$ cat src/rtl/tap_pkg.sv
// Shared types for the tagged-word decoder: FSM state encoding and the
// width of one stored FIFO entry ({epoch, raw timestamp, payload}).
package tap_pkg;

   typedef enum logic {
      WAIT_PING = 1'b0,
      RUN       = 1'b1
   } tap_state_e;

   // A stored entry is the payload plus the full extended timestamp.
   function automatic int entry_w(input int data_w, input int time_w);
      return data_w + time_w;
   endfunction

endpackage

$ cat src/rtl/tap_fifo.sv
// Show-ahead FIFO for decoded words. The head entry is read combinationally
// from storage, so a word written at one edge is presented right after it.
// A push into a full FIFO is accepted only when a pop happens the same cycle.
module tap_fifo #(
   parameter int DEPTH   = 8,
   parameter int ENTRY_W = 48
) (
   input  logic               clk,
   input  logic               rst_n,
   input  logic               push,
   input  logic [ENTRY_W-1:0] push_data,
   input  logic               pop,
   output logic               full,
   output logic               empty,
   output logic [ENTRY_W-1:0] head
);

   localparam int AW = $clog2(DEPTH);
   localparam int CW = $clog2(DEPTH + 1);
   localparam logic [CW-1:0] FULL_CNT = CW'(DEPTH);

   logic [ENTRY_W-1:0] mem [DEPTH];
   logic [AW-1:0]      wr_ptr;
   logic [AW-1:0]      rd_ptr;
   logic [CW-1:0]      count;
   logic               do_push;
   logic               do_pop;

   assign empty   = (count == '0);
   assign full    = (count == FULL_CNT);
   assign do_pop  = pop && !empty;
   assign do_push = push && (!full || do_pop);
   assign head    = mem[rd_ptr];

   // Pointer and occupancy bookkeeping; pointers wrap naturally (DEPTH is 2^n).
   always_ff @(posedge clk or negedge rst_n) begin
      if (!rst_n) begin
         wr_ptr <= '0;
         rd_ptr <= '0;
         count  <= '0;
      end else begin
         if (do_push) wr_ptr <= wr_ptr + AW'(1);
         if (do_pop)  rd_ptr <= rd_ptr + AW'(1);
         case ({do_push, do_pop})
            2'b10:   count <= count + CW'(1);
            2'b01:   count <= count - CW'(1);
            default: count <= count;
         endcase
      end
   end

   // Entry storage; cleared on reset so the presented head reads as zero.
   always_ff @(posedge clk or negedge rst_n) begin
      if (!rst_n) begin
         for (int i = 0; i < DEPTH; i++) mem[i] <= '0;
      end else if (do_push) begin
         mem[wr_ptr] <= push_data;
      end
   end

endmodule

$ cat src/rtl/tap_decode.sv
// Tagged-word decoder: extends the raw timestamp of each word with an epoch
// counter that restarts on every global ping and advances whenever the raw
// timestamp steps backwards. Decoded words are queued in a show-ahead FIFO.
module tap_decode
   import tap_pkg::*;
#(
   parameter int WIDTH_1     = 32,
   parameter int WIDTH_2     = 16,
   parameter int TIMER_WIDTH = 8,
   parameter int DEPTH       = 8
) (
   input  logic                           clk,
   input  logic                           rst_n,
   input  logic                           global_ping,
   input  logic                           in_valid,
   input  logic [WIDTH_1+TIMER_WIDTH-1:0] in_data,
   output logic                           out_valid,
   input  logic                           out_ready,
   output logic [WIDTH_1-1:0]             out_data,
   output logic [WIDTH_2-1:0]             out_time,
   output logic                           overflow,
   output logic                           epoch_err
);

   localparam int EPOCH_W = WIDTH_2 - TIMER_WIDTH;
   localparam int ENTRY_W = entry_w(WIDTH_1, WIDTH_2);

   tap_state_e             state;
   tap_state_e             state_nxt;
   logic                   ping_q;
   logic                   ping_ev;
   logic [EPOCH_W-1:0]     epoch_q;
   logic [EPOCH_W-1:0]     epoch_base;
   logic [EPOCH_W-1:0]     epoch_nxt;
   logic                   first_q;
   logic                   first_eff;
   logic                   first_nxt;
   logic [TIMER_WIDTH-1:0] last_raw_q;
   logic [TIMER_WIDTH-1:0] raw;
   logic [WIDTH_1-1:0]     payload;
   logic                   proc;
   logic                   inc;
   logic                   wrap;
   logic                   fifo_full;
   logic                   fifo_empty;
   logic                   pop;
   logic [ENTRY_W-1:0]     head;

   assign raw     = in_data[WIDTH_1+TIMER_WIDTH-1 -: TIMER_WIDTH];
   assign payload = in_data[WIDTH_1-1:0];
   assign pop     = out_valid && out_ready;

   // Next state and epoch decode; a ping in the same cycle as a word is applied first.
   always_comb begin
      state_nxt  = state;
      proc       = 1'b0;
      ping_ev    = (global_ping != ping_q);
      case (state)
         WAIT_PING: begin
            if (ping_ev) state_nxt = RUN;
            proc = in_valid && ping_ev;
         end
         RUN:     proc = in_valid;
         default: state_nxt = WAIT_PING;
      endcase
      first_eff  = ping_ev || first_q;
      epoch_base = ping_ev ? '0 : epoch_q;
      inc        = proc && !first_eff && (raw < last_raw_q);
      wrap       = inc && (&epoch_base);
      epoch_nxt  = inc ? epoch_base + EPOCH_W'(1) : epoch_base;
      first_nxt  = proc ? 1'b0 : first_eff;
   end

   // State register.
   always_ff @(posedge clk or negedge rst_n) begin
      if (!rst_n) state <= WAIT_PING;
      else        state <= state_nxt;
   end

   // Ping edge memory, epoch tracking and sticky error flags.
   always_ff @(posedge clk or negedge rst_n) begin
      if (!rst_n) begin
         ping_q     <= 1'b0;
         epoch_q    <= '0;
         first_q    <= 1'b0;
         last_raw_q <= '0;
         overflow   <= 1'b0;
         epoch_err  <= 1'b0;
      end else begin
         ping_q  <= global_ping;
         epoch_q <= epoch_nxt;
         first_q <= first_nxt;
         // Tracked even for dropped words so wrap detection survives overflow.
         if (proc) last_raw_q <= raw;
         if (proc && fifo_full && !pop) overflow <= 1'b1;
         if (wrap) epoch_err <= 1'b1;
      end
   end

   tap_fifo #(
      .DEPTH   (DEPTH),
      .ENTRY_W (ENTRY_W)
   ) u_fifo (
      .clk       (clk),
      .rst_n     (rst_n),
      .push      (proc),
      .push_data ({epoch_nxt, raw, payload}),
      .pop       (pop),
      .full      (fifo_full),
      .empty     (fifo_empty),
      .head      (head)
   );

   assign out_valid = !fifo_empty;
   assign out_time  = head[WIDTH_1 +: WIDTH_2];
   assign out_data  = head[WIDTH_1-1:0];

endmodule

$ cat config.mk
export PLATFORM = ihp-sg13g2
export DESIGN_NAME = tap_decode
export DESIGN_NICKNAME = d
export VERILOG_FILES = /design/src/rtl/tap_pkg.sv /design/src/rtl/tap_fifo.sv /design/src/rtl/tap_decode.sv
export SDC_FILE = /design/constraint.sdc
export NUM_CORES = 1
export LEC_CHECK = 0
export BUFFER_PORTS_ARGS = -buffer_cell sg13g2_buf_2
export CORE_MARGIN = 20
export CORE_UTILIZATION = 30
export CTS_CLUSTER_DIAMETER = 60
export CTS_CLUSTER_SIZE = 7
export DETAILED_ROUTE_END_ITERATION = 7
export GPL_ROUTABILITY_DRIVEN = 0
export REMOVE_ABC_BUFFERS = 1
export SETUP_SLACK_MARGIN = 0.1
export SLEW_MARGIN = 20
export SYNTH_ARGS = -nofsm -noshare
export SYNTH_HDL_FRONTEND = slang
export SYNTH_SLANG_ARGS = --single-unit
$ cat constraint.sdc
create_clock -name clk -period 3.5 [get_ports clk]
set_input_delay 0.35 -clock clk [delete_from_list [all_inputs] [get_ports clk]]
set_output_delay 0.35 -clock clk [all_outputs]
set_load 0.03 [all_outputs]
$ cat ihp-sg13g2_excerpts/config.mk
# Some lines of ihp-sg13g2/config.mk
# The design's config.mk overrides what is set with ?=.
export DONT_USE_CELLS += \
sg13g2_lgcp_1 \
sg13g2_sighold \
sg13g2_slgcp_1 \
sg13g2_dfrbp_2
export CORE_MARGIN ?= 17.5
export PLACE_DENSITY ?= 0.65
export MIN_ROUTING_LAYER    ?= Metal2
export MAX_ROUTING_LAYER    ?= Metal5
$ cat ihp-sg13g2_excerpts/tech.lef
# Some lines of ihp-sg13g2/lef/sg13g2_tech.lef
LAYER Metal1
  TYPE ROUTING ;
  DIRECTION HORIZONTAL ;
  PITCH 0.42 ;
  WIDTH 0.16 ;
END Metal1
LAYER Metal2
  TYPE ROUTING ;
  DIRECTION VERTICAL ;
  PITCH 0.48 ;
  WIDTH 0.20 ;
END Metal2
LAYER Metal3
  TYPE ROUTING ;
  DIRECTION HORIZONTAL ;
  PITCH 0.42 ;
  WIDTH 0.20 ;
END Metal3
LAYER Metal4
  TYPE ROUTING ;
  DIRECTION VERTICAL ;
  PITCH 0.48 ;
  WIDTH 0.20 ;
END Metal4
LAYER Metal5
  TYPE ROUTING ;
  DIRECTION HORIZONTAL ;
  PITCH 0.42 ;
  WIDTH 0.20 ;
END Metal5
# Some lines of ihp-sg13g2/lef/sg13g2_stdcell.lef
SITE CoreSite
  CLASS CORE ;
  SIZE 0.48 BY 3.78 ;
END CoreSite
$ cat ihp-sg13g2_excerpts/setRC.tcl
# Some lines of ihp-sg13g2/setRC.tcl
# kohm/um and pF/um, for estimates until the routed wires are extracted.
set_layer_rc -layer Metal2 -resistance 2.53519E-03 -capacitance 1.69121E-04
set_layer_rc -layer Metal3 -resistance 1.54329E-03 -capacitance 1.82832E-04
set_layer_rc -layer Metal4 -resistance 6.31424E-04 -capacitance 1.66454E-04
set_layer_rc -layer Metal5 -resistance 6.84051E-04 -capacitance 8.57431E-05
set_wire_rc -signal -resistance 2.07259E-03 -capacitance 1.73072E-04
set_wire_rc -clock -resistance 2.48603E-03 -capacitance 1.44812E-04
$ cat ihp-sg13g2_excerpts/cells.lib
/* An excerpt, not the whole library; the values are those that the flow read. Cells: for some kinds
   of gate, the type with the most instances after synthesis of the first run. It also covers part
   of the worst setup path after layout of the first run. Delay tables are given for some arcs of
   that path, cut to the rows and columns near its slews and loads. Of an arc's conditions, only
   those that set its delay on the path are kept. The other tables are samples, cut to their first
   index points. Everything else is left out. */
/* ihp-sg13g2/lib/sg13g2_stdcell_typ_1p20V_25C.lib */
library (sg13g2_stdcell_typ_1p20V_25C) {
  delay_model : table_lookup;
  capacitive_load_unit (1,pf);
  leakage_power_unit : "1pW";
  time_unit : "1ns";
  voltage_unit : "1V";
  input_threshold_pct_fall : 50;
  input_threshold_pct_rise : 50;
  nom_temperature : 25;
  nom_voltage : 1.2;
  output_threshold_pct_fall : 50;
  output_threshold_pct_rise : 50;
  slew_lower_threshold_pct_fall : 20;
  slew_lower_threshold_pct_rise : 20;
  slew_upper_threshold_pct_fall : 80;
  slew_upper_threshold_pct_rise : 80;
  operating_conditions (sg13g2_stdcell_typ_1p20V_25C) {
    process : 1;
    temperature : 25;
    voltage : 1.2;
  }
  lu_table_template (TIMING_DELAY_7x7ds1) {
    variable_1 : input_net_transition;
    variable_2 : total_output_net_capacitance;
  }
  power_lut_template (passive_POWER_7x1ds1) {
    variable_1 : input_transition_time;
  }
  cell (sg13g2_buf_1) {
    area : 7.2576;
    pin (X) {
      direction : "output";
      function : "A";
      timing () {
        related_pin : "A";
        timing_sense : positive_unate;
        timing_type : combinational;
        cell_rise (TIMING_DELAY_7x7ds1) {
          index_1 ("0.0966, 0.174, 0.3294, 0.6408");
          index_2 ("0.0648, 0.108");
          values ( \
            "0.26469, 0.385024", \
            "0.286279, 0.406452", \
            "0.317797, 0.437829", \
            "0.363637, 0.483223" \
          );
        }
      }
    }
    pin (A) {
      direction : "input";
      capacitance : 0.00226339;
    }
  }
  cell (sg13g2_buf_2) {
    area : 9.072;
    pin (X) {
      direction : "output";
      function : "A";
      timing () {
        related_pin : "A";
        timing_sense : positive_unate;
        timing_type : combinational;
        cell_fall (TIMING_DELAY_7x7ds1) {
          index_1 ("0.0186, 0.0966");
          index_2 ("0.001, 0.0468, 0.078");
          values ( \
            "0.0610477, 0.122568, 0.157706", \
            "0.0973287, 0.160149, 0.195372" \
          );
        }
      }
    }
    pin (A) {
      direction : "input";
      capacitance : 0.00261926;
    }
  }
  cell (sg13g2_dfrbpq_1) {
    area : 48.9888;
    cell_leakage_power : 510.516;
    pin (Q) {
      direction : "output";
      function : "IQ";
      timing () {
        related_pin : "CLK";
        timing_sense : non_unate;
        timing_type : rising_edge;
        cell_rise (TIMING_DELAY_7x7ds1) {
          index_1 ("0.0186, 0.0966");
          index_2 ("0.0234, 0.039, 0.0648");
          values ( \
            "0.221556, 0.264872, 0.336742", \
            "0.259702, 0.303134, 0.374646" \
          );
        }
      }
    }
    pin (CLK) {
      direction : "input";
      capacitance : 0.00276968;
      internal_power () {
        rise_power (passive_POWER_7x1ds1) {
          index_1 ("0.0186, 0.0966");
          values ( \
            "0.0110468, 0.0106605" \
          );
        }
      }
    }
    pin (D) {
      direction : "input";
      capacitance : 0.00141962;
    }
    pin (RESET_B) {
      direction : "input";
      capacitance : 0.00508666;
    }
    ff (IQ,IQN) {
      clear : "RESET_B'";
      clocked_on : "CLK";
      next_state : "D";
    }
  }
  cell (sg13g2_mux2_1) {
    area : 18.144;
    cell_leakage_power : 246.339;
    pin (X) {
      direction : "output";
      function : "(!S*A0)+(S*A1)";
      timing () {
        related_pin : "A1";
        timing_sense : positive_unate;
        timing_type : combinational;
        cell_fall (TIMING_DELAY_7x7ds1) {
          index_1 ("0.0186, 0.0966");
          index_2 ("0.001, 0.0234, 0.039");
          values ( \
            "0.0969935, 0.171768, 0.209285", \
            "0.128675, 0.204437, 0.242149" \
          );
        }
      }
    }
    pin (A0) {
      direction : "input";
      capacitance : 0.00278055;
    }
    pin (A1) {
      direction : "input";
      capacitance : 0.00288461;
    }
    pin (S) {
      direction : "input";
      capacitance : 0.00505031;
    }
  }
  cell (sg13g2_mux4_1) {
    area : 38.1024;
    pin (X) {
      direction : "output";
      function : "(A0*(!S0*!S1))+(A1*(S0*!S1))+(A2*(!S0*S1))+(A3*(S0*S1))";
      timing () {
        related_pin : "S0";
        timing_sense : negative_unate;
        timing_type : combinational;
        when : "(A2 * !A3 * S1)";
        cell_fall (TIMING_DELAY_7x7ds1) {
          index_1 ("0.3294, 0.6408, 1.263");
          index_2 ("0.001, 0.0234, 0.039");
          values ( \
            "0.296848, 0.377372, 0.417106", \
            "0.352369, 0.433161, 0.472763", \
            "0.432988, 0.514317, 0.554269" \
          );
        }
      }
    }
    pin (A0) {
      direction : "input";
      capacitance : 0.0027824;
    }
    pin (A1) {
      direction : "input";
      capacitance : 0.00275974;
    }
    pin (A2) {
      direction : "input";
      capacitance : 0.00278105;
    }
    pin (A3) {
      direction : "input";
      capacitance : 0.00284281;
    }
    pin (S0) {
      direction : "input";
      capacitance : 0.00824878;
    }
    pin (S1) {
      direction : "input";
      capacitance : 0.00501805;
    }
  }
  cell (sg13g2_nand2_1) {
    area : 7.2576;
    cell_leakage_power : 81.2456;
    pin (Y) {
      direction : "output";
      function : "!(A*B)";
    }
    pin (A) {
      direction : "input";
      capacitance : 0.00288593;
    }
    pin (B) {
      direction : "input";
      capacitance : 0.00297812;
    }
  }
  cell (sg13g2_o21ai_1) {
    area : 9.072;
    cell_leakage_power : 126.64;
    pin (Y) {
      direction : "output";
      function : "!((A1+A2)*B1)";
    }
    pin (A1) {
      direction : "input";
      capacitance : 0.00337155;
    }
    pin (A2) {
      direction : "input";
      capacitance : 0.0033406;
    }
    pin (B1) {
      direction : "input";
      capacitance : 0.00320963;
    }
  }
}
### Yosys cells after proc, flatten, opt, wreduce, memory -nomap -nowiden

Index checks and enable logic that the tools add are counted.

| operators by class | value |
|---|---|
| multiplexer cells | 13 |
| reductions and logical operators | 19 |
| $lt $le $gt $ge | 4 |
| bitwise operators | 3 |
| shift operators | 0 |
| div/mod/pow operators | 0 |
| equal/unequal tests | 4 |
| $mul | 0 |
| $add $sub $neg | 5 |

Operator list:

| operator | count |
|---|---|
| $bwmux 384 | 1 |
| $bmux 48 s3 | 1 |
| $demux 48 s3 | 1 |
| $mux 48 | 3 |
| $mux 8 | 2 |
| $logic_and 1x1->1 | 10 |
| $add 8x1->8 const B | 1 |
| $ge 4x4->1 const B | 2 |
| $lt 8x8->1 | 1 |
| $not 3->4 | 2 |
| $pmux 4 s2 | 1 |
| $reduce_and 8->1 | 1 |
| $add 3x1->3 const B | 2 |
| $add 4x1->4 const B | 1 |
| $eq 4x4->1 const B | 1 |
| $logic_not 1->1 | 4 |
| $logic_not 4->1 | 1 |
| $lt 4x1->1 const B | 1 |
| $sub 4x1->4 const B | 1 |
| $mux 1 | 3 |
| $eq 2x1->1 const B | 1 |
| $eq 2x2->1 const B | 1 |
| $logic_or 1x1->1 | 2 |
| $pmux 1 s2 | 1 |
| 3 further kinds | 3 |

| word-level totals | value |
|---|---|
| bits in writable memories | 0 |
| memories | 0 |
| output and inout port bits | 51 |
| latch bits | 0 |
| register bits after elaboration | 415 |
| bits in read-only memories | 0 |
| bits of input ports | 45 |

### Longest topological paths before layout

Gate-level depths: netlist of the first run.

| depth | value |
|---|---|
| depth in word-level cells | 8 |
| depth in mapped cells | 13 |

### Cells and area by module

Synthesis of the first run repeated with hierarchy kept, for this count alone.

| second synthesis, totals | value |
|---|---|
| cell total of the unflattened synthesis | 1221 |
| area, all modules | 35502.3 um2 |

Modules (own cells, without submodules):

| module | area an instance (um2) | sequential area each (um2) | cells an instance | times used |
|---|---|---|---|---|
| tap_fifo | 33608.1 | 19301.6 | 1116 | 1 |
| tap_decode | 1894.2 | 1028.8 | 105 | 1 |

### Worst setup path before layout of the first run

OpenSTA, ideal clock, no wires.

| path | value |
|---|---|
| path type | input -> register |
| from | input port global_ping |
| to | register u_fifo.mem[143] in the netlist's numbering |
| arrival time | 1508 ps |
| required time | 3373 ps |
| path slack | 1865 ps |
| cell stages on the path | 11 |
| cells stage by stage | xnor2_1 buf_8 nand4_1 buf_4 nor4_2 o21ai_1 buf_4 a21oi_1 mux2_2 buf_8 o21ai_1 |

| on the way | value |
|---|---|
| longest elaborated chain between the ends | 7 |
| elaborated cells between the ends (all ways) | 12 |
| classes of those cells | 1 x add/sub; 1 x eq/ne; 4 x mux; 6 x reduce/logical |

Ends and longest elaborated chain:

| element | RTL line | text |
|---|---|---|
| start: declaration | tap_decode.sv:14 | `input logic global_ping,` |
| $ne 1x1->1 (*) | tap_decode.sv:57 | `ping_ev = (global_ping != ping_q);` |
| parallel branches: the longest is 6 deep, another holds $add 8x1->8 | n/a |  |
| end signal: indexed assignment | tap_fifo.sv:57 | `mem[wr_ptr] <= push_data;` |
| end: declaration | tap_fifo.sv:22 | `logic [ENTRY_W-1:0] mem [DEPTH];` |

Every way passes the cells marked *.
A chain may end at the register's enable or synchronous reset.

### Worst setup path after layout of the first run

| path | value |
|---|---|
| from | register u_fifo.rd_ptr[0] |
| to | output port out_data[0] |

| on the way | value |
|---|---|
| longest elaborated chain between the ends | 4 |

Ends and longest elaborated chain:

| element | RTL line | text |
|---|---|---|
| start: declaration | tap_fifo.sv:24 | `logic [AW-1:0] rd_ptr;` |
| start signal: assignment | tap_fifo.sv:43 | `if (do_pop) rd_ptr <= rd_ptr + AW'(1);` |
| $not 3->4 (implied by the code) | tap_fifo.sv:33 | `assign head = mem[rd_ptr];` |
| $bmux 48 s3 | tap_fifo.sv:33 |  |
| $mux 48 (implied by the code) (2 in series) | tap_fifo.sv:33 |  |
| end: declaration | tap_decode.sv:19 | `output logic [WIDTH_1-1:0] out_data,` |

No other way between the ends. The select of a mux whose other input is x is not followed.

### Use of the excerpt's cells after synthesis of the first run

Instances and area:

| library cell | count | total area (um2) |
|---|---|---|
| dfrbpq_1 | 415 | 20330.4 |
| mux2_1 | 315 | 5715.4 |
| nand2_1 | 142 | 1030.6 |
| o21ai_1 | 137 | 1242.9 |
| mux4_1 | 96 | 3657.8 |
| buf_1 | 66 | 479.0 |
| buf_2 | 25 | 226.8 |
| other types (28) | 180 | 2365.9 |
| all cells | 1376 | 35048.7 |

### Worst setup path after layout of the first run, arc by arc

Loads are pin plus wire capacitance. Wire resistance can move a delay away from a plain table lookup.

| start of the path | value |
|---|---|
| path type | register -> output |
| launch clock arrival | 0.3276 ns |

Arcs:

| library cell | arc | transitions | wire delay to the input (ns) | input transition (ns) | load (pF) | cell delay (ns) | arrival at the output (ns) |
|---|---|---|---|---|---|---|---|
| dfrbpq_1 | CLK to Q | rise to rise | 0.0000 | 0.0233 | 0.0573 | 0.3170 | 0.6447 |
| buf_1 | A to X | rise to rise | 0.0025 | 0.2364 | 0.0785 | 0.3359 | 0.9831 |
| buf_1 | A to X | rise to rise | 0.0017 | 0.3231 | 0.0839 | 0.3676 | 1.3524 |
| mux4_1 | S0 to X | rise to fall | 0.0037 | 0.3448 | 0.0098 | 0.3312 | 1.6873 |
| mux2_1 | A1 to X | fall to fall | 0.0002 | 0.0632 | 0.0181 | 0.1723 | 1.8598 |
| buf_2 | A to X | fall to fall | 0.0004 | 0.0802 | 0.0332 | 0.1333 | 1.9935 |

| at the end point | value |
|---|---|
| arrival time | 1.9941 ns |
| required time | 3.1500 ns |
| path slack | 1.1559 ns |

==> results of run 1 <==
[worst min-delay path by stage]
stage / depth (start not counted) / to
final: 1 / ping_q
after floorplan: 2 / u_fifo.mem[129]
after global placement: 2 / u_fifo.mem[138]
after global routing: 1 / ping_q
after CTS: 1 / ping_q
after detailed placement: 2 / u_fifo.mem[131]
[cells in the mapped netlist, types with 2 or more instances]
| master | instances | area share |
|---|---|---|
| a221oi_1 | 4 | 0.0017 |
| nand3_1 | 13 | 0.0034 |
| inv_1 | 13 | 0.0020 |
| and3_1 | 3 | 0.0011 |
| nor2b_1 | 7 | 0.0018 |
| nor3_1 | 3 | 0.00078 |
| mux4_1 | 96 | 0.10 |
| and2_1 | 2 | 0.00052 |
| a21oi_1 | 6 | 0.0016 |
| nand4_1 | 5 | 0.0016 |
| xnor2_1 | 12 | 0.0050 |
| buf_8 | 23 | 0.015 |
| nand2b_1 | 8 | 0.0021 |
| buf_1 | 66 | 0.014 |
| o21ai_1 | 137 | 0.035 |
| nor2_1 | 11 | 0.0023 |
| buf_4 | 41 | 0.017 |
| nand2_2 | 2 | 0.00062 |
| xor2_1 | 4 | 0.0017 |
| buf_2 | 25 | 0.0065 |
| or2_1 | 5 | 0.0013 |
| dfrbpq_1 | 415 | 0.58 |
| nand2_1 | 142 | 0.029 |
| nand3b_1 | 4 | 0.0014 |
| inv_2 | 3 | 0.00062 |
| mux2_1 | 315 | 0.16 |
| nor3_2 | 2 | 0.00093 |
| a21oi_2 | 2 | 0.00083 |
[kinds of logic after synthesis]
group / Yosys count
flops: 415
compound gates: 151
mux: 412
simple gates: 210
xor+xnor: 16
buf+inv: 172
[worst reg2reg max path: stages (launching register included)]
cell and delay (ps):
dfrbpq_1 180, xnor2_1 150, a221oi_1 380, nor2b_1 310, nand3b_1 370, buf_1 260
buf_1 270, mux2_1 190
[state kept, by name (all words and copies together) (netlist names)]
| register | cells |
|---|---|
| epoch_err | 1 |
| state | 1 |
| overflow | 1 |
| u_fifo.rd_ptr | 3 |
| last_raw_q | 8 |
| first_q | 1 |
| u_fifo.count | 4 |
| u_fifo.wr_ptr | 3 |
| u_fifo.mem | 384 |
| ping_q | 1 |
| epoch_q | 8 |
[routing by layer]
metal,wire length (um),track usage
Metal5,0,0
Metal4,599,0
Metal3,30800,0.0997
Metal2,31700,0.126
[cell type report]
type                            instances  share of cell area
Multi-Input combinational cell        789               0.323
Timing Repair Buffer                  300              0.0598
Clock buffer                           86              0.0974
Clock inverter                          7            0.000967
Sequential cell                       415               0.516
Inverter                               16             0.00235
[per-stage QoR]
step	hold slack, ps	setup slack [ps]	util
after floorplan	262	-539	-
after global placement	271	1030	0.309
after detailed placement	276	1010	0.309
after CTS	95.2	1070	0.343
after global routing	119	965	0.343
final	150	1160	0.343
[power by group through the flow]
stage / logic, mW / clock network [mW] / registers (mW)
2_1_floorplan: 4.70 / 0 / 9.83
3_3_place_gp: 5.46 / 0 / 9.69
3_5_place_dp: 5.52 / 0 / 9.75
4_1_cts: 5.55 / 5.10 / 9.71
5_1_grt: 5.87 / 5.28 / 9.84
6_report: 5.43 / 5.07 / 9.69
==> impl_metrics.py, run 1 <==
metrics = {
    "sta": {
        "worst_slew_pin_slew_ps": 437,
        "fin_tns_setup_ps": 0,
        "rsz0062_at_grt": "no",
        "max_slew_margin": 0.826,
        "hold_violations": 0,
        "fanout_violations": 1,
        "setup-violations-final": 0,
        "slew_violations": 0,
        "finClkSkew_ps": 15.5,
        "fin_crit_ps": 2340,
        "fmax_mhz": 427,
        "layout_worst_path_cycle_share": 0.670,
    },
    "routing": {
        "vias": 11400,
        "drt_iter0_drc": 429,
        "ant_nets": 0,
        "drc": 0,
        "drtPass1Iterations": 4,
        "wirelength_mm": 63.1,
        "viasPerCell": 7.07,
        "wire_per_inst_um": 39.1,
    },
    "clock_tree": {
        "cts_max_path_buffers": 3,
        "ctsHoldBuffers": 0,
        "cts_resized": 0,
        "cts_sinks": 415,
        "clk_pin_slew_ps": 20,
        "cts_tree": "done",
        "postCtsSetupBuffers": 0,
        "h-tree-depth": 4,
        "cts_made_buffers": 80,
        "clkLatencyLatePin_ps": 330,
        "cts_root_buf": "buf_16",
    },
    "critical_path": {
        "critPathMaxFanout": 8,
        "arrival_ps": 1990,
        "reg2reg_depth": 7,
        "slowest_delay_ps": 370,
        "required_ps": 3150,
        "crit_end": "out_data[0]",
        "critical_path_class": "register to output port",
        "crit_top_cell": "buf_1",
        "rrSetupSlack_ps": 1280,
        "cpMaxStageDelayCell": "buf_1",
        "r2r-end": "u_fifo.mem[263]",
        "worstSetupEndpointType": "output port",
        "path_cells": "buf_1, buf_1, mux4_1, mux2_1, buf_2",
        "crit_start": "u_fifo.rd_ptr[0]",
        "start_kind": "register",
        "critical_path.top_delay_family": "buffers and inverters",
        "critical_path_buf_inv_count": 3,
        "worst-path-stages": 5,
        "r2r_start": "ping_q",
    },
    "finish": {
        "antenna_cells": 0,
        "finalNetCount": 1647,
        "drive_above_1_share": 0.121,
        "fillers": 6954,
        "areaGrowthSynthToFinish_pct": 12.4,
        "final_cells": 1613,
        "finalInstanceArea_um2": 39400,
        "final_cell_mix": "dfrbpq_1, mux2_1, buf_1, nand2_1, o21ai_1",
        "multi_input_area_um2": 12700,
        "regArea_um2": 20300,
        "final_common_cell": "dfrbpq_1",
    },
    "synth": {
        "dominantRegCellSynth": "dfrbpq_1",
        "synth-compound-area-share": 0.0402,
        "yosysSeqAreaShare": 0.580,
        "synth_comb_area_leader": "multiplexers",
        "muxShareOfSynthArea": 0.268,
        "ys_ff_latch": 415,
        "synth_xor_area_frac": 0.00663,
        "avgSynthCellArea_um2": 25.5,
        "syn_inst": 1376,
        "ys.warnings.count": 1,
        "synth_cell_types": 35,
        "synth_simple_gate_area_share": 0.0486,
        "synth.cell_area_um2": 35000,
    },
    "power": {
        "p_clk_frac": 0.251,
        "switchingPower_mw": 4.60,
        "internal_power_mw": 15.6,
        "max-vdd-ir-drop_mv": 4.47,
        "switching_share": 0.228,
        "pwr-share-seq": 0.480,
        "p_per_area_nw_per_um2": 513,
        "p_leak_nw": 5030,
        "power_frac_comb": 0.269,
        "p_total_mw": 20.2,
    },
    "global_route": {
        "track_usage": 0.0560,
        "grt_pass1_vias": 12800,
        "grt_max_degree": 17,
        "grt_pass1_wl_mm": 95.7,
        "grt_overflow": 0,
        "antenna_found_initial": 0,
    },
    "placed_design": {
        "placed_cells": 1520,
        "dpl.hpwl_mm": 46.1,
        "placement.cell_area_um2": 35500,
        "port_buffers": 95,
    },
    "run_status": {
        "violations": "max-fanout violations",
        "outcome": "finished with violations",
    },
    "floorplanning": {
        "io_pins": 96,
        "initial_core_util": 0.305,
        "rows": 89,
        "fp.dieW_um": 382,
        "die_h_um": 382,
        "die_area_um2": 146000,
        "tapCellCount": 0,
        "core_region_area_um2": 115000,
    },
    "run": {
        "maxCapViolCount": 0,
    },
    "worst_hold_path": {
        "min_from": "global_ping",
        "hp-class": "primary input to register",
    },
}
Note: power is estimated with default switching activity, not from simulation.
==> run 2, diff against run 1 <==
Clock period 3.5 ns to 2 ns, I/O delays scaled along.
==> impl_metrics.py, run 2 (synthesis gave the netlist of run 1 again) <==
metrics = {
    "finish": {
        "finalInstanceArea_um2": 41000,
        "final_cell_mix": "dfrbpq_1, mux2_1, buf_1, buf_2, nand2_1",
        "top_regs": "u_fifo.mem x384, epoch_q x8, last_raw_q x8",
        "drive_above_1_share": 0.175,
        "finalNetCount": 1696,
        "final_cells": 1686,
        "antenna_cells": 0,
        "largest_register_ffs": 384,
        "final_common_cell": "dfrbpq_1",
        "regMostFlops": "u_fifo.mem",
        "fin_util": 0.357,
        "areaGrowthSynthToFinish_pct": 17.0,
        "fillers": 6849,
    },
    "global_route": {
        "grt_pass1_wl_mm": 98.7,
        "antenna_found_initial": 0,
        "grt_pass1_vias": 12900,
        "grt_overflow": 0,
        "grt_max_degree": 17,
        "track_usage": 0.0581,
    },
    "critical_path": {
        "cpMaxStageDelayCell": "dlygate4sd3_1",
        "required_ps": 2210,
        "path_cells": "dlygate4sd3_1, buf_2, xnor2_1, a221oi_1, buf_2, and2_1, nand2_1, buf_2, buf_2, mux2_1",
        "critical_path_buf_inv_count": 5,
        "slowest_delay_ps": 370,
        "critical_path_class": "primary input to register",
        "critical_path.top_delay_family": "buffers and inverters",
        "crit_top_cell": "buf_2",
        "worstSetupEndpointType": "register",
        "arrival_ps": 2020,
        "start_kind": "primary input",
        "r2r-end": "u_fifo.mem[108]",
        "rrSetupSlack_ps": 310,
        "reg2reg_depth": 8,
        "r2r_start": "u_fifo.count[3]",
        "critPathMaxFanout": 7,
    },
    "sta": {
        "slew_violations": 0,
        "fin_tns_setup_ps": 0,
        "finClkSkew_ps": 15.7,
        "hold_slack_ps": 82.3,
        "setup-violations-final": 0,
        "fin_crit_ps": 1810,
        "layout_worst_path_cycle_share": 0.906,
        "fmax_mhz": 552,
        "rsz0062_at_grt": "no",
        "hold_violations": 0,
        "max_slew_margin": 0.862,
        "fanout_violations": 1,
        "worst_slew_pin_slew_ps": 346,
        "fin_ws_ps": 189,
    },
    "routing": {
        "wl_metal4_um": 925,
        "wire_per_inst_um": 39.0,
        "ant_nets": 0,
        "viasPerCell": 6.93,
        "vias": 11700,
        "wirelength_mm": 65.7,
        "drtPass1Iterations": 4,
        "drt_iter0_drc": 546,
        "wl_metal2_mm": 33.4,
        "drc": 0,
        "route.metal3.wl_mm": 31.2,
    },
    "clock_tree": {
        "cts_made_buffers": 84,
        "cts_sinks": 415,
        "clk_pin_slew_ps": 20,
        "h-tree-depth": 4,
        "cts_root_buf": "buf_16",
        "cts_max_path_buffers": 3,
        "cts_tree": "done",
        "clkLatencyLatePin_ps": 330,
    },
    "run_status": {
        "violations": "max-fanout violations",
        "outcome": "finished with violations",
    },
    "placed_design": {
        "placed_cells": 1546,
        "pre_cts_ws_ps": 134,
        "dpl.hpwl_mm": 47.4,
        "port_buffers": 95,
        "placement.cell_area_um2": 35900,
    },
    "power": {
        "p_per_area_nw_per_um2": 905,
        "max-vdd-ir-drop_mv": 13.3,
        "p_total_mw": 37.1,
        "p_leak_nw": 4970,
    },
    "worst_hold_path": {
        "hp-class": "primary input to register",
        "worst_hold_path.endpoint": "overflow",
        "min_from": "in_valid",
        "min_delay_path_depth": 3,
    },
    "floorplanning": {
        "tapCellCount": 0,
        "core_region_area_um2": 115000,
        "initial_core_util": 0.305,
        "rows": 89,
        "die_h_um": 382,
        "io_pins": 96,
        "die_area_um2": 146000,
        "fp.dieW_um": 382,
    },
    "run": {
        "maxCapViolCount": 0,
    },
}
[run 2: cell type report]
| class | instances | area [um2] | share of cell area |
|---|---|---|---|
| clock inverters | 18 | 116 | 0.00283 |
| inverters | 16 | 92.5 | 0.00226 |
| multi-input cells | 789 | 12700 | 0.311 |
| clock buffers | 103 | 4630 | 0.113 |
| flip-flops and latches | 415 | 20300 | 0.496 |
| repair buffers | 345 | 3090 | 0.0753 |
[run 2: power breakdown]
part	switching [mW]	total [mW]	internal (mW)
registers	1.18	17.0	15.8
clock network	3.02	10.4	7.42
logic	4.18	9.69	5.50
[run 2: worst max-delay path by stage]
stage / cells after the start / end / slack [ps] / start
after detailed placement: 9 / u_fifo.mem[95] / 130 / global_ping
after floorplan: 2 / out_data[0] / -1890 / u_fifo.rd_ptr[0]
after global placement: 9 / u_fifo.mem[287] / 190 / global_ping
final: 10 / u_fifo.mem[289] / 190 / global_ping
after global routing: 11 / u_fifo.mem[191] / 100 / global_ping
after CTS: 5 / out_data[5] / 80 / u_fifo.rd_ptr[0]
[run 2: worst register-to-register path, delay by kind of cell, from the launching register on]
family / cells / stage delay (ps)
AND/OR/NAND/NOR: 3 / 460
AO/OA/AOI/OAI: 1 / 110
multiplexers: 1 / 210
buffers and inverters: 3 / 570
flip-flops: 1 / 220
[run 2: per-layer routing]
| metal | GRT usage | vias to the layer above | part of all wire |
|---|---|---|---|
| Metal2 | 0.135 | 5591 | 0.51 |
| Metal5 | 0 | - | 0.0020 |
| Metal3 | 0.100 | 148 | 0.47 |
| Metal1 | - | 5937 | - |
| Metal4 | 0.000400 | 12 | 0.014 |
[run 2: what timing repair did]
item,in CTS,in global routing
pin swaps,0,2
gates resized for setup,8,15
cloned,0,0
endpoints found under the setup margin,22,240
endpoints found under the hold margin,1,48
hold buffers,1,12
setup buffers,0,6
==> run 3, diff against run 2 <==
Settings changed: PLACE_DENSITY from default to 0.47.
==> impl_metrics.py, run 3 (synthesis gave the netlist of run 1 again) <==
metrics = {
    "routing": {
        "drc": 0,
        "drtPass1Iterations": 4,
        "vias": 11400,
        "viasPerCell": 6.76,
        "ant_nets": 0,
        "wire_per_inst_um": 40.5,
        "drt_iter0_drc": 372,
        "wirelength_mm": 68.1,
    },
    "run": {
        "maxCapViolCount": 0,
    },
    "power": {
        "p_total_mw": 37.3,
        "p_per_area_nw_per_um2": 908,
        "internal_power_mw": 28.8,
        "switching_share": 0.226,
        "max-vdd-ir-drop_mv": 20.2,
        "power_frac_comb": 0.262,
        "switchingPower_mw": 8.42,
        "p_leak_nw": 4950,
        "pwr-share-seq": 0.456,
        "p_clk_frac": 0.282,
    },
    "critical_path": {
        "arrival_ps": 2040,
        "worst-path-stages": 10,
        "start_kind": "primary input",
        "critical_path.top_delay_family": "buffers and inverters",
        "required_ps": 2210,
        "cpMaxStageDelayCell": "dlygate4sd3_1",
        "rrSetupSlack_ps": 310,
        "critical_path_buf_inv_count": 5,
        "crit_top_cell": "buf_2",
        "critPathMaxFanout": 7,
        "path_cells": "dlygate4sd3_1, buf_2, xnor2_1, a221oi_1, buf_2, and2_1, nand2_1, buf_4, buf_2, mux2_1",
        "critical_path_class": "primary input to register",
        "worstSetupEndpointType": "register",
        "reg2reg_depth": 8,
        "slowest_delay_ps": 360,
    },
    "worst_hold_path": {
        "hp-class": "primary input to register",
        "min_delay_path_depth": 3,
    },
    "sta": {
        "fin_crit_ps": 1830,
        "rsz0062_at_grt": "yes",
        "max_slew_margin": 0.850,
        "fanout_violations": 1,
        "worst_slew_pin_slew_ps": 377,
        "fin_tns_setup_ps": 0,
        "fmax_mhz": 546,
        "slew_violations": 0,
        "hold_violations": 0,
        "layout_worst_path_cycle_share": 0.916,
        "finClkSkew_ps": 12.7,
        "setup-violations-final": 0,
        "fin_ws_ps": 169,
    },
    "global_route": {
        "grt_overflow": 0,
        "track_usage": 0.0608,
        "antenna_found_initial": 0,
        "grt_max_degree": 17,
        "grt_pass1_wl_mm": 102,
        "grt_pass1_vias": 13100,
    },
    "clock_tree": {
        "cts_sinks": 415,
        "cts_max_path_buffers": 3,
        "clk_pin_slew_ps": 20,
        "clkLatencyLatePin_ps": 340,
        "cts_root_buf": "buf_16",
        "cts_tree": "done",
        "cts_made_buffers": 87,
        "postCtsSetupBuffers": 0,
        "h-tree-depth": 4,
    },
    "finish": {
        "final_cell_mix": "dfrbpq_1, mux2_1, buf_1, buf_2, nand2_1",
        "top_regs": "u_fifo.mem x384, epoch_q x8, last_raw_q x8",
        "areaGrowthSynthToFinish_pct": 17.0,
        "fin_util": 0.357,
        "regMostFlops": "u_fifo.mem",
        "finalInstanceArea_um2": 41000,
        "fillers": 6930,
        "final_common_cell": "dfrbpq_1",
        "drive_above_1_share": 0.184,
        "largest_register_ffs": 384,
        "antenna_cells": 0,
        "finalNetCount": 1689,
    },
    "placed_design": {
        "pre_cts_ws_ps": 165,
        "dpl.hpwl_mm": 49.7,
        "port_buffers": 95,
        "placement.cell_area_um2": 36200,
    },
    "floorplanning": {
        "die_area_um2": 146000,
        "tapCellCount": 0,
        "rows": 89,
        "die_h_um": 382,
        "io_pins": 96,
        "fp.dieW_um": 382,
        "core_region_area_um2": 115000,
        "initial_core_util": 0.305,
    },
    "run_status": {
        "violations": "max-fanout violations",
        "outcome": "finished with violations",
    },
}
[run 3: power groups by stage]
| stage | registers (mW) | clock network, mW | logic (mW) |
|---|---|---|---|
| 2_1_floorplan | 17.1 | 0 | 7.42 |
| 3_3_place_gp | 17.1 | 0 | 9.96 |
| 6_report | 17.0 | 10.5 | 9.76 |
| 4_1_cts | 17.0 | 10.6 | 10.0 |
| 5_1_grt | 17.3 | 10.9 | 10.6 |
| 3_5_place_dp | 17.1 | 0 | 9.99 |
[run 3: layout make-up]
class	count	area (um2)	share of cell area
multi-input combinational	789	12700	0.311
timing repair buffer	335	3070	0.0748
sequential	415	20300	0.496
clock buffer	106	4630	0.113
inverter	16	92.5	0.00226
clock inverter	22	142	0.00345
[run 3: what timing repair did]
action,CTS,global route
resized for setup,3,4
hold buffers,1,0
hold endpoints to repair,1,0
cloned,0,0
pin swaps,0,1
setup endpoints to repair,33,38
[run 3: worst register-to-register path: cells and delay by family, from the launching register on]
kind / cells / stage delay, ps
compound gates: 1 / 190
flops: 1 / 180
simple gates: 2 / 440
xor+xnor: 1 / 140
mux: 1 / 160
buf+inv: 3 / 460
[run 3: worst paths after layout]
path                              from         endpoint
max                        global_ping  u_fifo.mem[320]
min                        in_data[37]    last_raw_q[5]
max reg2reg                     ping_q  u_fifo.mem[320]
min reg2reg                   overflow         overflow
max in group asynchronous        rst_n  u_fifo.mem[298]
min in group asynchronous        rst_n  u_fifo.mem[343]
[run 3: routing by layer]
| metal | wire length (um) | global-route usage | up-vias |
|---|---|---|---|
| Metal2 | 34900 | 0.137 | 5420 |
| Metal3 | 33000 | 0.108 | 28 |
| Metal4 | 220 | 0.000257 | 0 |
| Metal1 | - | - | 5935 |
| Metal5 | 0 | 0 | - |
[run 3: per-stage QoR]
| step | hold WS, ps | std cells |
|---|---|---|
| final | 76.6 | 1683 |
| after global routing | 36.2 | 1683 |
| after CTS | 27.6 | 1683 |
| after detailed placement | 275 | 1554 |
| after global placement | 272 | 1554 |
| after floorplan | 232 | 1220 |
